Note: the PDK is modified. The flow below ran on ASAP7 with modified .lib files, in which the cells' delays, pin capacitances and power were randomly rescaled. The results are therefore not those of the original ASAP7. The other PDK files (.lef, .gds, wire RC) are unchanged.

<file path="config.mk">
export PLATFORM = asap7
export DESIGN_NAME = data_memory_ctrl
export DESIGN_NICKNAME = d
export VERILOG_FILES = /design/src/rtl/data_memory_ctrl.sv
export SDC_FILE = /design/constraint.sdc
export NUM_CORES = 2
export LEC_CHECK = 0
export BUFFER_PORTS_ARGS = -buffer_cell BUFx2_ASAP7_75t_R
export CAP_MARGIN = 10
export CORE_MARGIN = 1
export CORE_UTILIZATION = 45
export CORNER = WC
export CTS_BUF_LIST = BUFx4_ASAP7_75t_R BUFx8_ASAP7_75t_R
export DETAILED_ROUTE_END_ITERATION = 8
export HOLD_SLACK_MARGIN = 3.0
export SYNTH_ARGS = -nofsm -noshare
export SYNTH_HDL_FRONTEND = slang
export SYNTH_SLANG_ARGS = --single-unit
export WC_NLDM_LIB_FILES = /design/modified/asap7sc7p5t_AO_RVT_SS_nldm_211120.lib /design/modified/asap7sc7p5t_INVBUF_RVT_SS_nldm_220122.lib /design/modified/asap7sc7p5t_OA_RVT_SS_nldm_211120.lib /design/modified/asap7sc7p5t_SIMPLE_RVT_SS_nldm_211120.lib /design/modified/asap7sc7p5t_SEQ_RVT_SS_nldm_220123.lib
</file>
<file path="constraint.sdc">
# times in ps, capacitances in fF
create_clock -name clk -period 885 [get_ports clk]
set_input_delay 177 -clock clk [delete_from_list [all_inputs] [get_ports clk]]
set_output_delay 177 -clock clk [all_outputs]
set_load 5 [all_outputs]
</file>
<file path="src/rtl/data_memory_ctrl.sv">
// Single-port data memory behind a valid/ready request port.
// After reset the array is zero-filled one word per cycle, then requests are
// served one per cycle. Reads come back through a READ_LATENCY-deep pipeline.
module data_memory_ctrl #(
  parameter int DATA_WIDTH   = 8,
  parameter int ADDR_WIDTH   = 8,
  parameter int MEMORY_SIZE  = 256,
  parameter int READ_LATENCY = 1
) (
  input  logic                    clk,
  input  logic                    rst,
  input  logic                    req_valid,
  output logic                    req_ready,
  input  logic                    req_write,
  input  logic [ADDR_WIDTH-1:0]   req_addr,
  input  logic [DATA_WIDTH-1:0]   req_wdata,
  input  logic [DATA_WIDTH/8-1:0] req_be,
  output logic                    rsp_valid,
  output logic [DATA_WIDTH-1:0]   rsp_rdata,
  output logic                    rsp_error,
  output logic                    busy
);

  localparam int NUM_BYTES = DATA_WIDTH / 8;

  localparam logic STATE_CLEAR = 1'b0;
  localparam logic STATE_READY = 1'b1;

  // One extra bit so the bound compare works when MEMORY_SIZE == 2**ADDR_WIDTH.
  localparam logic [ADDR_WIDTH:0]   MEM_LIMIT = (ADDR_WIDTH + 1)'(MEMORY_SIZE);
  localparam logic [ADDR_WIDTH-1:0] LAST_ADDR = ADDR_WIDTH'(MEMORY_SIZE - 1);

  // Reject illegal configurations while elaborating.
  generate
    if (READ_LATENCY < 1 || READ_LATENCY > 4) begin : g_bad_latency
      $error("data_memory_ctrl: READ_LATENCY must be in 1..4");
    end
    if (DATA_WIDTH < 8 || (DATA_WIDTH % 8) != 0) begin : g_bad_width
      $error("data_memory_ctrl: DATA_WIDTH must be a non-zero multiple of 8");
    end
    if (MEMORY_SIZE < 1 || MEMORY_SIZE > (2 ** ADDR_WIDTH)) begin : g_bad_size
      $error("data_memory_ctrl: MEMORY_SIZE must be in 1..2**ADDR_WIDTH");
    end
  endgenerate

  logic                  state_reg;
  logic [ADDR_WIDTH-1:0] clr_cnt_reg;

  logic [DATA_WIDTH-1:0] mem [MEMORY_SIZE];

  logic                  pipe_valid_reg [READ_LATENCY];
  logic                  pipe_error_reg [READ_LATENCY];
  logic [DATA_WIDTH-1:0] pipe_data_reg  [READ_LATENCY];

  logic                  clearing;
  logic                  accept;
  logic                  addr_in_range;
  logic                  wr_accept;
  logic                  rd_accept;
  logic [NUM_BYTES-1:0]  mem_we;
  logic [ADDR_WIDTH-1:0] mem_waddr;
  logic [DATA_WIDTH-1:0] mem_wdata;

  assign clearing      = (state_reg == STATE_CLEAR);
  assign req_ready     = (state_reg == STATE_READY);
  assign busy          = clearing;
  assign accept        = req_valid && req_ready && !rst;
  assign addr_in_range = ({1'b0, req_addr} < MEM_LIMIT);
  assign wr_accept     = accept && req_write && addr_in_range;
  assign rd_accept     = accept && !req_write;

  // The single write port is shared: zero-fill owns it during CLEAR.
  assign mem_waddr = clearing ? clr_cnt_reg : req_addr;
  assign mem_wdata = clearing ? '0 : req_wdata;

  generate
    for (genvar gi = 0; gi < NUM_BYTES; gi++) begin : g_lane
      assign mem_we[gi] = clearing || (wr_accept && req_be[gi]);
    end
  endgenerate

  // Zero-fill sequencer: walk every word once, then serve requests.
  always_ff @(posedge clk) begin
    if (rst) begin
      state_reg   <= STATE_CLEAR;
      clr_cnt_reg <= '0;
    end else if (state_reg == STATE_CLEAR) begin
      if (clr_cnt_reg == LAST_ADDR) begin
        state_reg   <= STATE_READY;
        clr_cnt_reg <= '0;
      end else begin
        clr_cnt_reg <= clr_cnt_reg + 1'b1;
      end
    end
  end

  // Byte-lane memory write; lanes without an enable keep their contents.
  always_ff @(posedge clk) begin
    for (int b = 0; b < NUM_BYTES; b++) begin
      if (mem_we[b]) begin
        mem[mem_waddr][8*b +: 8] <= mem_wdata[8*b +: 8];
      end
    end
  end

  // First read stage: sample the array at the acceptance edge; out-of-range
  // and idle slots carry zero data so the output is zero when not valid.
  always_ff @(posedge clk) begin
    if (rst) begin
      pipe_valid_reg[0] <= 1'b0;
      pipe_error_reg[0] <= 1'b0;
      pipe_data_reg[0]  <= '0;
    end else begin
      pipe_valid_reg[0] <= rd_accept;
      pipe_error_reg[0] <= rd_accept && !addr_in_range;
      pipe_data_reg[0]  <= (rd_accept && addr_in_range) ? mem[req_addr] : '0;
    end
  end

  // Remaining latency stages: plain shift, flushed by reset.
  always_ff @(posedge clk) begin
    for (int s = 1; s < READ_LATENCY; s++) begin
      if (rst) begin
        pipe_valid_reg[s] <= 1'b0;
        pipe_error_reg[s] <= 1'b0;
        pipe_data_reg[s]  <= '0;
      end else begin
        pipe_valid_reg[s] <= pipe_valid_reg[s-1];
        pipe_error_reg[s] <= pipe_error_reg[s-1];
        pipe_data_reg[s]  <= pipe_data_reg[s-1];
      end
    end
  end

  assign rsp_valid = pipe_valid_reg[READ_LATENCY-1];
  assign rsp_error = pipe_error_reg[READ_LATENCY-1];
  assign rsp_rdata = pipe_data_reg[READ_LATENCY-1];

endmodule

</file>
<file path="asap7_excerpts/config.mk">
# From asap7/config.mk (excerpt)
# A value set with ?= is a default, which the design's own settings replace.
export DONT_USE_CELLS          = *x1p*_ASAP7* *xp*_ASAP7*
export DONT_USE_CELLS          += SDF* ICG*
export PLACE_DENSITY ?= 0.60
export MIN_ROUTING_LAYER       ?= M2
export MIN_CLK_ROUTING_LAYER   ?= M4
export MAX_ROUTING_LAYER       ?= M7
</file>
<file path="asap7_excerpts/tech.lef">
# From asap7/lef/asap7_tech_1x_201209.lef (excerpt)
LAYER M1
  TYPE ROUTING ;
  DIRECTION VERTICAL ;
  PITCH 0.036 ;
  WIDTH 0.018 ;
END M1
LAYER M2
  TYPE ROUTING ;
  DIRECTION HORIZONTAL ;
  WIDTH 0.018 ;
  PITCH 0.045 0.036 ;
END M2
LAYER M3
  TYPE ROUTING ;
  DIRECTION VERTICAL ;
  PITCH 0.036 ;
  WIDTH 0.018 ;
END M3
LAYER M4
  TYPE ROUTING ;
  DIRECTION HORIZONTAL ;
  PITCH 0.048 ;
  WIDTH 0.024 ;
END M4
LAYER M5
  TYPE ROUTING ;
  DIRECTION VERTICAL ;
  PITCH 0.048 ;
  WIDTH 0.024 ;
END M5
LAYER M6
  TYPE ROUTING ;
  DIRECTION HORIZONTAL ;
  PITCH 0.064 ;
  WIDTH 0.032 ;
END M6
LAYER M7
  TYPE ROUTING ;
  DIRECTION VERTICAL ;
  PITCH 0.064 ;
  WIDTH 0.032 ;
  TYPE ROUTING ;
  DIRECTION VERTICAL ;
END M7
# From asap7/lef/asap7sc7p5t_28_R_1x_220121a.lef (excerpt)
SITE asap7sc7p5t
  CLASS CORE ;
  SIZE 0.054 BY 0.270 ;
END asap7sc7p5t
</file>
<file path="asap7_excerpts/setRC.tcl">
# From asap7/setRC.tcl (excerpt)
# Resistance in kohm and capacitance in fF, per um of wire. Final timing uses extracted values instead.
set_layer_rc -layer M2 -resistance 4.62311E-02 -capacitance 1.84542E-01
set_layer_rc -layer M3 -resistance 3.63251E-02 -capacitance 1.53955E-01
set_layer_rc -layer M4 -resistance 2.03083E-02 -capacitance 1.89434E-01
set_layer_rc -layer M5 -resistance 1.93005E-02 -capacitance 1.71593E-01
set_layer_rc -layer M6 -resistance 1.18619E-02 -capacitance 1.76146E-01
set_layer_rc -layer M7 -resistance 1.25311E-02 -capacitance 1.47030E-01
set_wire_rc -signal -resistance 3.23151E-02 -capacitance 1.73323E-01
set_wire_rc -clock -resistance 5.13971E-02 -capacitance 1.44549E-01
</file>
<file path="asap7_excerpts/modified/cells.lib">
/* modified .lib (not the original values) */
/* An excerpt, not the whole library; the values are the modified ones that the flow read. Cells:
   for some kinds of gate, the type with the most instances after synthesis. Some cells of the worst
   setup path after layout are included. Delay tables are given for some arcs of that path, cut to
   the rows and columns near its slews and loads. The other tables are samples, cut to their first
   index points. All files have the units and conditions of the first. Everything else is left out.
   */
/* /design/modified/asap7sc7p5t_AO_RVT_SS_nldm_211120.lib (modified) */
library (asap7sc7p5t_AO_RVT_SS_nldm_211120) {
  delay_model : table_lookup;
  capacitive_load_unit (1,ff);
  leakage_power_unit : "1pW";
  time_unit : "1ps";
  voltage_unit : "1V";
  input_threshold_pct_fall : 50;
  input_threshold_pct_rise : 50;
  nom_voltage : 0.63;
  output_threshold_pct_fall : 50;
  output_threshold_pct_rise : 50;
  slew_lower_threshold_pct_fall : 10;
  slew_lower_threshold_pct_rise : 10;
  slew_upper_threshold_pct_fall : 90;
  slew_upper_threshold_pct_rise : 90;
  lu_table_template (delay_template_7x7_x1) {
    variable_1 : input_net_transition;
    variable_2 : total_output_net_capacitance;
  }
  power_lut_template (power_template_7x7_x1) {
    variable_1 : input_transition_time;
    variable_2 : total_output_net_capacitance;
  }
  cell (AO21x1_ASAP7_75t_R) {
    area : 0.08748;
    leakage_power () {
      value : 973.298;
    }
    pin (Y) {
      direction : output;
      function : "(A1 * A2) + (B)";
      internal_power () {
        related_pin : "B";
        when : "(!A1 * !A2)";
        rise_power (power_template_7x7_x1) {
          index_1 ("5, 10");
          index_2 ("0.72, 1.44");
          values ( \
            "0.139539, 0.144116", \
            "0.135497, 0.140252" \
          );
        }
      }
    }
    pin (A1) {
      direction : input;
      capacitance : 0.540231;
    }
    pin (A2) {
      direction : input;
      capacitance : 0.554665;
    }
    pin (B) {
      direction : input;
      capacitance : 0.555598;
    }
  }
  cell (AO21x2_ASAP7_75t_R) {
    area : 0.10206;
    pin (Y) {
      direction : output;
      function : "(A1 * A2) + (B)";
      timing () {
        related_pin : "A1";
        timing_sense : positive_unate;
        timing_type : combinational;
        cell_rise (delay_template_7x7_x1) {
          index_1 ("5, 10, 20");
          index_2 ("2.88, 5.76, 11.52, 23.04");
          values ( \
            "33.9892, 43.7579, 62.0823, 98.067", \
            "35.2594, 45.0364, 63.3687, 99.3561", \
            "37.6958, 47.4686, 65.801, 101.784" \
          );
        }
      }
    }
    pin (A1) {
      direction : input;
      capacitance : 0.540701;
    }
    pin (A2) {
      direction : input;
      capacitance : 0.55617;
    }
    pin (B) {
      direction : input;
      capacitance : 0.556802;
    }
  }
}
/* /design/modified/asap7sc7p5t_INVBUF_RVT_SS_nldm_220122.lib (modified) */
library (asap7sc7p5t_INVBUF_RVT_SS_nldm_211120) {
  lu_table_template (delay_template_7x7_x1) {
    variable_1 : input_net_transition;
    variable_2 : total_output_net_capacitance;
  }
  cell (BUFx2_ASAP7_75t_R) {
    area : 0.0729;
    leakage_power () {
      value : 1659.59;
    }
    pin (Y) {
      direction : output;
      function : "A";
    }
    pin (A) {
      direction : input;
      capacitance : 0.501435;
    }
  }
  cell (BUFx6f_ASAP7_75t_R) {
    area : 0.1458;
    pin (Y) {
      direction : output;
      function : "A";
      timing () {
        related_pin : "A";
        timing_sense : positive_unate;
        timing_type : combinational;
        cell_fall (delay_template_7x7_x1) {
          index_1 ("80, 160");
          index_2 ("5.76, 11.52, 23.04, 46.08");
          values ( \
            "76.2058, 85.3705, 101.062, 130.406", \
            "97.3807, 107.182, 123.504, 153.173" \
          );
        }
      }
    }
    pin (A) {
      direction : input;
      capacitance : 1.10805;
    }
  }
  cell (INVx1_ASAP7_75t_R) {
    area : 0.04374;
    leakage_power () {
      value : 495.011;
    }
    pin (Y) {
      direction : output;
      function : "!A";
    }
    pin (A) {
      direction : input;
      capacitance : 0.763971;
    }
  }
  cell (INVx2_ASAP7_75t_R) {
    area : 0.05832;
    pin (Y) {
      direction : output;
      function : "!A";
      timing () {
        related_pin : "A";
        timing_sense : negative_unate;
        timing_type : combinational;
        cell_rise (delay_template_7x7_x1) {
          index_1 ("20, 40");
          index_2 ("11.52, 23.04");
          values ( \
            "55.4894, 99.0228", \
            "64.3118, 107.85" \
          );
        }
      }
    }
    pin (A) {
      direction : input;
      capacitance : 1.46436;
    }
  }
}
/* /design/modified/asap7sc7p5t_OA_RVT_SS_nldm_211120.lib (modified) */
library (asap7sc7p5t_OA_RVT_SS_nldm_211120) {
  lu_table_template (delay_template_7x7_x1) {
    variable_1 : input_net_transition;
    variable_2 : total_output_net_capacitance;
  }
  cell (OA21x2_ASAP7_75t_R) {
    area : 0.10206;
    leakage_power () {
      value : 1347.67;
    }
    pin (Y) {
      direction : output;
      function : "(A1 * B) + (A2 * B)";
      timing () {
        related_pin : "A1";
        timing_sense : positive_unate;
        timing_type : combinational;
        cell_rise (delay_template_7x7_x1) {
          index_1 ("40, 80, 160, 320");
          index_2 ("1.44, 2.88, 5.76");
          values ( \
            "57.9937, 66.0032, 79.9873", \
            "72.4396, 80.6046, 94.8113", \
            "92.557, 101.101, 115.357", \
            "119.783, 129.173, 143.958" \
          );
        }
      }
    }
    pin (A1) {
      direction : input;
      capacitance : 0.589956;
    }
    pin (A2) {
      direction : input;
      capacitance : 0.624363;
    }
    pin (B) {
      direction : input;
      capacitance : 0.611349;
    }
  }
}
/* /design/modified/asap7sc7p5t_SIMPLE_RVT_SS_nldm_211120.lib (modified) */
library (asap7sc7p5t_SIMPLE_RVT_SS_nldm_211120) {
  lu_table_template (delay_template_7x7_x1) {
    variable_1 : input_net_transition;
    variable_2 : total_output_net_capacitance;
  }
  power_lut_template (power_template_7x7_x1) {
    variable_1 : input_transition_time;
    variable_2 : total_output_net_capacitance;
  }
  cell (AND2x2_ASAP7_75t_R) {
    area : 0.08748;
    leakage_power () {
      value : 2055.2;
    }
    pin (Y) {
      direction : output;
      function : "(A * B)";
      timing () {
        related_pin : "A";
        timing_sense : positive_unate;
        timing_type : combinational;
        cell_rise (delay_template_7x7_x1) {
          index_1 ("5, 10");
          index_2 ("1.44, 2.88");
          values ( \
            "44.7639, 53.7396", \
            "47.0197, 55.9909" \
          );
        }
      }
    }
    pin (A) {
      direction : input;
      capacitance : 0.648869;
    }
    pin (B) {
      direction : input;
      capacitance : 0.711063;
    }
  }
  cell (NAND2x1_ASAP7_75t_R) {
    area : 0.08748;
    leakage_power () {
      value : 999.502;
    }
    pin (Y) {
      direction : output;
      function : "(!A) + (!B)";
      timing () {
        related_pin : "A";
        timing_sense : negative_unate;
        timing_type : combinational;
        cell_rise (delay_template_7x7_x1) {
          index_1 ("20, 40, 80");
          index_2 ("5.76, 11.52, 23.04");
          values ( \
            "57.3855, 97.2102, 176.786", \
            "65.181, 105.123, 184.951", \
            "81.7426, 121.806, 201.133" \
          );
        }
      }
    }
    pin (A) {
      direction : input;
      capacitance : 0.971144;
    }
    pin (B) {
      direction : input;
      capacitance : 0.970666;
    }
  }
  cell (NOR2x1_ASAP7_75t_R) {
    area : 0.08748;
    leakage_power () {
      value : 1068.5;
    }
    pin (Y) {
      direction : output;
      function : "(!A * !B)";
      internal_power () {
        related_pin : "B";
        rise_power (power_template_7x7_x1) {
          index_1 ("5, 10, 20");
          index_2 ("0.72, 1.44, 2.88");
          values ( \
            "0.265013, 0.26887, 0.270988", \
            "0.257908, 0.262534, 0.266404", \
            "0.252176, 0.255939, 0.261717" \
          );
        }
      }
    }
    pin (A) {
      direction : input;
      capacitance : 1.00602;
    }
    pin (B) {
      direction : input;
      capacitance : 1.02255;
    }
  }
  cell (NOR2x2_ASAP7_75t_R) {
    area : 0.1458;
    pin (Y) {
      direction : output;
      function : "(!A * !B)";
      timing () {
        related_pin : "B";
        timing_sense : negative_unate;
        timing_type : combinational;
        cell_fall (delay_template_7x7_x1) {
          index_1 ("40, 80");
          index_2 ("5.76, 11.52, 23.04, 46.08");
          values ( \
            "32.3942, 45.7757, 72.4775, 125.442", \
            "44.2349, 60.2918, 86.9962, 139.737" \
          );
        }
      }
    }
    pin (A) {
      direction : input;
      capacitance : 1.93684;
    }
    pin (B) {
      direction : input;
      capacitance : 2.06213;
    }
  }
  cell (OR2x2_ASAP7_75t_R) {
    area : 0.08748;
    leakage_power () {
      value : 1668.63;
    }
    pin (Y) {
      direction : output;
      function : "(A) + (B)";
    }
    pin (A) {
      direction : input;
      capacitance : 0.454113;
    }
    pin (B) {
      direction : input;
      capacitance : 0.467348;
    }
  }
  cell (OR3x1_ASAP7_75t_R) {
    area : 0.08748;
    pin (Y) {
      direction : output;
      function : "(A) + (B) + (C)";
      timing () {
        related_pin : "A";
        timing_sense : positive_unate;
        timing_type : combinational;
        cell_rise (delay_template_7x7_x1) {
          index_1 ("80, 160, 320");
          index_2 ("0.72, 1.44");
          values ( \
            "38.5934, 43.7976", \
            "48.6298, 54.0058", \
            "61.1236, 66.9942" \
          );
        }
      }
    }
    pin (A) {
      direction : input;
      capacitance : 0.527212;
    }
    pin (B) {
      direction : input;
      capacitance : 0.490467;
    }
    pin (C) {
      direction : input;
      capacitance : 0.490967;
    }
  }
  cell (TIELOx1_ASAP7_75t_R) {
    area : 0.04374;
    leakage_power () {
      value : 1.46581;
    }
    pin (L) {
      direction : output;
      function : "0";
    }
  }
  cell (XNOR2x2_ASAP7_75t_R) {
    area : 0.16038;
    leakage_power () {
      value : 2525.57;
    }
    pin (Y) {
      direction : output;
      function : "(A * B) + (!A * !B)";
      timing () {
        related_pin : "A";
        timing_sense : positive_unate;
        timing_type : combinational;
        when : "B";
        cell_rise (delay_template_7x7_x1) {
          index_1 ("5, 10");
          index_2 ("1.44, 2.88, 5.76");
          values ( \
            "33.1927, 39.3184, 49.9026", \
            "34.5702, 40.6981, 51.2833" \
          );
        }
      }
    }
    pin (A) {
      direction : input;
      capacitance : 1.04654;
    }
    pin (B) {
      direction : input;
      capacitance : 0.996198;
    }
  }
}
/* /design/modified/asap7sc7p5t_SEQ_RVT_SS_nldm_220123.lib (modified) */
library (asap7sc7p5t_SEQ_RVT_SS_nldm_220123) {
  lu_table_template (delay_template_7x7) {
    variable_1 : input_net_transition;
    variable_2 : total_output_net_capacitance;
  }
  power_lut_template (passive_power_template_7x1) {
    variable_1 : input_transition_time;
  }
  cell (DFFHQNx1_ASAP7_75t_R) {
    area : 0.2916;
    leakage_power () {
      value : 2298.22;
    }
    pin (QN) {
      direction : output;
      function : "IQN";
    }
    pin (CLK) {
      direction : input;
      capacitance : 0.634226;
      internal_power () {
        when : "(!D * !QN)";
        fall_power (passive_power_template_7x1) {
          index_1 ("5, 10, 20");
          values ( \
            "0.713057, 0.709734, 0.703261" \
          );
        }
      }
    }
    pin (D) {
      direction : input;
      capacitance : 0.745111;
    }
    ff (IQN,IQNN) {
      clocked_on : "CLK";
      next_state : "!D";
    }
  }
  cell (DFFHQNx2_ASAP7_75t_R) {
    area : 0.30618;
    pin (QN) {
      direction : output;
      function : "IQN";
      timing () {
        related_pin : "CLK";
        timing_sense : non_unate;
        timing_type : rising_edge;
        cell_fall (delay_template_7x7) {
          index_1 ("20, 40, 80");
          index_2 ("2.88, 5.76, 11.52");
          values ( \
            "141.479, 161.888, 191.042", \
            "151, 171.403, 200.564", \
            "165.73, 186.132, 215.294" \
          );
        }
      }
    }
    pin (CLK) {
      direction : input;
      capacitance : 0.636401;
    }
    pin (D) {
      direction : input;
      capacitance : 0.745614;
    }
    ff (IQN,IQNN) {
      clocked_on : "CLK";
      next_state : "!D";
    }
  }
}
</file>
The following results are with the modified .lib, not the original.
Cells and area after synthesis, for the excerpt's cell types
{"cell": "DFFHQNx1", "count": 2066, "area_um2": 602.446}
{"cell": "AO21x1", "count": 1899, "area_um2": 166.125}
{"cell": "NOR2x1", "count": 1497, "area_um2": 130.958}
{"cell": "NAND2x1", "count": 1107, "area_um2": 96.840}
{"cell": "OA21x2", "count": 634, "area_um2": 64.706}
{"cell": "BUFx2", "count": 575, "area_um2": 41.918}
{"cell": "INVx1", "count": 456, "area_um2": 19.945}
{"cell": "OR2x2", "count": 318, "area_um2": 27.819}
{"cell": "AND2x2", "count": 261, "area_um2": 22.832}
{"cell": "OR3x1", "count": 64, "area_um2": 5.599}
{"cell": "BUFx6f", "count": 57, "area_um2": 8.311}
{"cell": "NOR2x2", "count": 6, "area_um2": 0.875}
{"cell": "INVx2", "count": 3, "area_um2": 0.175}
{"cell": "XNOR2x2", "count": 2, "area_um2": 0.321}
{"cell": "AO21x2", "count": 1, "area_um2": 0.102}
{"cell": "TIELOx1", "count": 1, "area_um2": 0.044}
{"cell": "types not in the excerpt (28)", "count": 1852, "area_um2": 231.297}
{"cell": "all cells", "count": 10799, "area_um2": 1420.311}

Slew, load and delay along the final worst setup path
Loads are pin plus wire capacitance. Wire resistance can move a delay away from a plain table lookup.
{"block": "layout_launch", "kind": "register to register", "launch_clock_arrival_ps": 312.7}
{"cell": "DFFHQNx2", "arc": "CLK->QN", "edge_in_out": "rise->fall", "input_wire_delay_ps": 0.0, "input_transition_ps": 37.3, "output_load_fF": 6.01, "cell_delay_ps": 171.2, "out_arrival_ps": 483.9}
{"cell": "BUFx2", "arc": "A->Y", "edge_in_out": "fall->fall", "input_wire_delay_ps": 0.4, "input_transition_ps": 91.2, "output_load_fF": 2.74, "cell_delay_ps": 88.6, "out_arrival_ps": 572.9}
{"cell": "INVx2", "arc": "A->Y", "edge_in_out": "fall->rise", "input_wire_delay_ps": 0.7, "input_transition_ps": 37.6, "output_load_fF": 13.90, "cell_delay_ps": 70.4, "out_arrival_ps": 644.0}
{"cell": "OR3x1", "arc": "A->Y", "edge_in_out": "rise->rise", "input_wire_delay_ps": 2.8, "input_transition_ps": 128.7, "output_load_fF": 0.56, "cell_delay_ps": 43.5, "out_arrival_ps": 690.3}
{"cell": "AO21x2", "arc": "A1->Y", "edge_in_out": "rise->rise", "input_wire_delay_ps": 0.0, "input_transition_ps": 17.0, "output_load_fF": 6.82, "cell_delay_ps": 49.7, "out_arrival_ps": 740.0}
{"cell": "NOR2x2", "arc": "B->Y", "edge_in_out": "rise->fall", "input_wire_delay_ps": 0.4, "input_transition_ps": 55.7, "output_load_fF": 14.22, "cell_delay_ps": 56.3, "out_arrival_ps": 796.7}
{"cell": "BUFx6f", "arc": "A->Y", "edge_in_out": "fall->fall", "input_wire_delay_ps": 3.9, "input_transition_ps": 84.2, "output_load_fF": 13.54, "cell_delay_ps": 86.2, "out_arrival_ps": 886.9}
{"cell": "BUFx3", "arc": "A->Y", "edge_in_out": "fall->fall", "input_wire_delay_ps": 7.7, "input_transition_ps": 58.6, "output_load_fF": 7.97, "cell_delay_ps": 83.6, "out_arrival_ps": 978.2}
{"cell": "NAND2x1", "arc": "A->Y", "edge_in_out": "fall->rise", "input_wire_delay_ps": 2.1, "input_transition_ps": 57.2, "output_load_fF": 7.16, "cell_delay_ps": 81.5, "out_arrival_ps": 1061.8}
{"cell": "OA21x2", "arc": "A1->Y", "edge_in_out": "rise->rise", "input_wire_delay_ps": 1.2, "input_transition_ps": 140.4, "output_load_fF": 0.87, "cell_delay_ps": 84.3, "out_arrival_ps": 1147.3}
{"block": "layout_path_end", "t_arrival_ps": 1147.4, "required_ps": 1155.8, "slack_ps": 8.5}

The following results are with the modified .lib, not the original.
==> impl_metrics.tcl <==
set metrics [dict create \
    status "finished clean" \
    hold_slack_ps 45.6 \
    crit_type "flop to flop" \
    crit_arrival_ps 1147 \
    synth_cells 10800 \
    fin_crit_ps 877 \
    avgViaCountPerCell 8.51 \
    gp_congestion 0.600 \
    ir_drop_uv 1590 \
    diodes 0 \
    vias 100000 \
    worst-path-max-fanout 11 \
    htreeDepth 5 \
    final_cells 11800 \
    maxSlewViolCount 0 \
    clock-sinks 2066 \
    numCtsBuffers 315 \
    drt_iter0_markers 2361 \
    yosys_warnings 1 \
    grt_pass1_vias 86100 \
    cp-end-kind "flop" \
    die_width_um 58.2 \
    fp.coreArea_um2 3140 \
    area_growth_pct 6.48 \
    tritoncts "done" \
    io_buffers 31 \
    ys_async_sr_fraction_pct 0 \
    worst_slack_ps 8.47 \
    pre_cts_slack_ps -121 \
    place_hpwl_um 26300 \
    synth_seq_cells 2066 \
    hold_viol_final 0 \
    critical_path.startpoint_type "flop" \
    cts_root_buf "BUFx8" \
    rsz0062_at_grt "true" \
    clk_pin_slew_worst_paths_ps 37 \
    ys_types 44 \
    num_rows 207 \
    placedCellCount 11200 \
    worstMarginPinSlew_ps 260 \
    insertion_delay_ps 313 \
    finalCritPeriodShare_pct 99.0 \
    fin_setup_tns_ps 0 \
    grt_pass1_wl_um 54800 \
    fillers 15400 \
    synth_area_um2 1420 \
    drt_pass1_iterations 5 \
    regArea_um2 602 \
    power_density_nw_per_um2 4450 \
    syn_nets 10800 \
    drt-total-wl_um 38600 \
    clock_skew_ps 24.7 \
    postSynthAreaPerCell_um2 0.132 \
    drc 0 \
    maxCapViolCount 0 \
    fin_nets 11000 \
    start_util_pct 45.3 \
    die_h_um 58.2 \
    fmax_mhz 1140 \
    yosysSeqAreaShare_pct 42.4 \
    largest_reg_flops 2048 \
    crit_required_ps 1156 \
    leakage_nw 15400 \
    setup-violations-final 0 \
    grt_use_total_pct 13.1 \
    postPlaceCellArea_um2 1440 \
    relSlewSlack_pct 18.8 \
    synth-main-ff-cell "DFFHQNx1" \
    min_path_type "input port to flop" \
    clock_path_buffers 4 \
    postLayoutCellArea_um2 1510 \
    wl_per_cell_um 3.29 \
    multi_input_area_um2 715 \
    antenna_left 0 \
    dieArea_um2 3380 \
    grt_max_degree 53 \
    grt_overflow 0 \
    drive_gt1_share_pct 31.4 \
    ios 33 \
]
==> final cells by class <==
| class | instances | share of cell area, % |
|---|---|---|
| multi-input cells | 7293 | 47.3 |
| flip-flops and latches | 2066 | 39.8 |
| repair buffers | 812 | 5.55 |
| clock buffers | 441 | 4.51 |
| inverters | 463 | 1.37 |
| well taps | 623 | 1.20 |
| clock inverters | 54 | 0.271 |
| repair inverters | 1 | 0.00386 |
| tie cells | 1 | 0.00289 |
==> where the power goes <==
part,switching (mW),internal [mW]
Combinational,0.199,0.251
Clock,0.998,1.76
Sequential,0.0208,3.49
Total,1.22,5.50
==> timing repair <==
item	4_1_cts	5_1_grt
setup buffers	4	0
pin swaps	0	3
endpoints found under the setup margin	2	233
cloned	1	0
gates resized for setup	8	17
hold buffers	7	0
hold endpoints to repair	19	0
==> cell usage in the layout, fill, tap and decap left out, types with 3 or more instances in the layout <==
cell type,n
AO21x1,1899
NOR2x1,1497
OA211x2,604
OAI21x1,192
AND4x1,5
AND3x1,29
OA221x2,26
OA33x2,64
BUFx6f,272
NOR2x2,6
INVx6,4
AO221x1,74
INVx2,36
AOI211x1,146
AO32x1,15
OA22x2,12
AOI21x1,27
OR4x1,54
INVx3,11
OA31x2,3
BUFx8,323
OAI22x1,8
AO211x2,9
NAND2x2,15
AO33x2,45
INVx1,455
AND2x4,172
AND2x2,259
INVx4,8
BUFx3,148
OR2x2,318
DFFHQNx1,2065
OR3x1,64
NAND2x1,1105
OA21x2,634
BUFx4,123
BUFx2,339
BUFx5,45
==> layer usage <==
metal  routed length [um]  up-vias  global-route usage, %
M6                      8        0                      0
M4                   4360      680                   3.36
M3                  18100     6097                   26.1
M5                    985       10                   2.40
M2                  15200    56400                   32.1
M7                      0        -                      0
M1                      -    36800                      -
==> worst max-delay path, cell delays in order (launching register included) <==
cell	delay, ps
DFFHQNx2	171
BUFx2	89
INVx2	70
OR3x1	44
AO21x2	50
NOR2x2	56
BUFx6f	86
BUFx3	84
NAND2x1	82
OA21x2	84
==> Yosys cell counts, types with 5 or more instances <==
cell type,count,area (um2)
OA211x2,604,70.5
OR2x2,318,27.8
NOR2x1,1497,131
OA221x2,26,6.07
BUFx3,304,26.6
AO32x1,15,1.75
AND3x1,29,2.54
AND2x4,171,24.9
AOI21x1,27,3.15
OAI21x1,192,22.4
AO33x2,45,6.56
AND4x1,5,0.510
BUFx4f,30,3.50
AOI211x1,146,25.5
OA22x2,12,1.75
BUFx12f,10,2.62
INVx1,456,19.9
NAND2x2,13,1.90
AO211x2,9,2.10
AND2x2,261,22.8
OR3x1,64,5.60
AO21x1,1899,166
OA21x2,634,64.7
NAND2x1,1107,96.8
AO221x1,74,10.8
BUFx2,575,41.9
DFFHQNx1,2066,602
BUFx6f,57,8.31
NOR2x2,6,0.875
OA33x2,64,9.33
OR4x1,54,5.51
OAI22x1,8,1.17
==> final timing paths <==
path                            depth (start not counted)                          end                  from  slack, ps
worst min register to register                          1         mem[54][6]$_DFFE_PP_  mem[54][6]$_DFFE_PP_        110
worst max register to register                          9         mem[70][7]$_DFFE_PP_  req_ready$_SDFF_PP0_          8
worst min-delay path                                    5  clr_cnt_reg[7]$_SDFFE_PP0N_                   rst         46
worst max-delay path                                    9         mem[70][7]$_DFFE_PP_  req_ready$_SDFF_PP0_          8
==> stage by stage <==
step	util (%)	total power, mW
2_1_floorplan	-	4.01
3_3_place_gp	45.9	4.11
3_5_place_dp	45.9	4.11
4_1_cts	48.2	6.73
5_1_grt	48.2	6.84
6_report	48.2	6.73
==> kinds of logic after synthesis <==
group / after synthesis / share of synthesized area, %
AOI/OAI and AO/OA: 3764 / 27.7
xor gates and xnor gates: 2 / 0.0226
buffers and inverters: 1439 / 7.28
DFF: 2066 / 42.4
other: 1 / 0.00308
and+or+nand+nor: 3527 / 22.6
(Power assumes the default switching activity.)
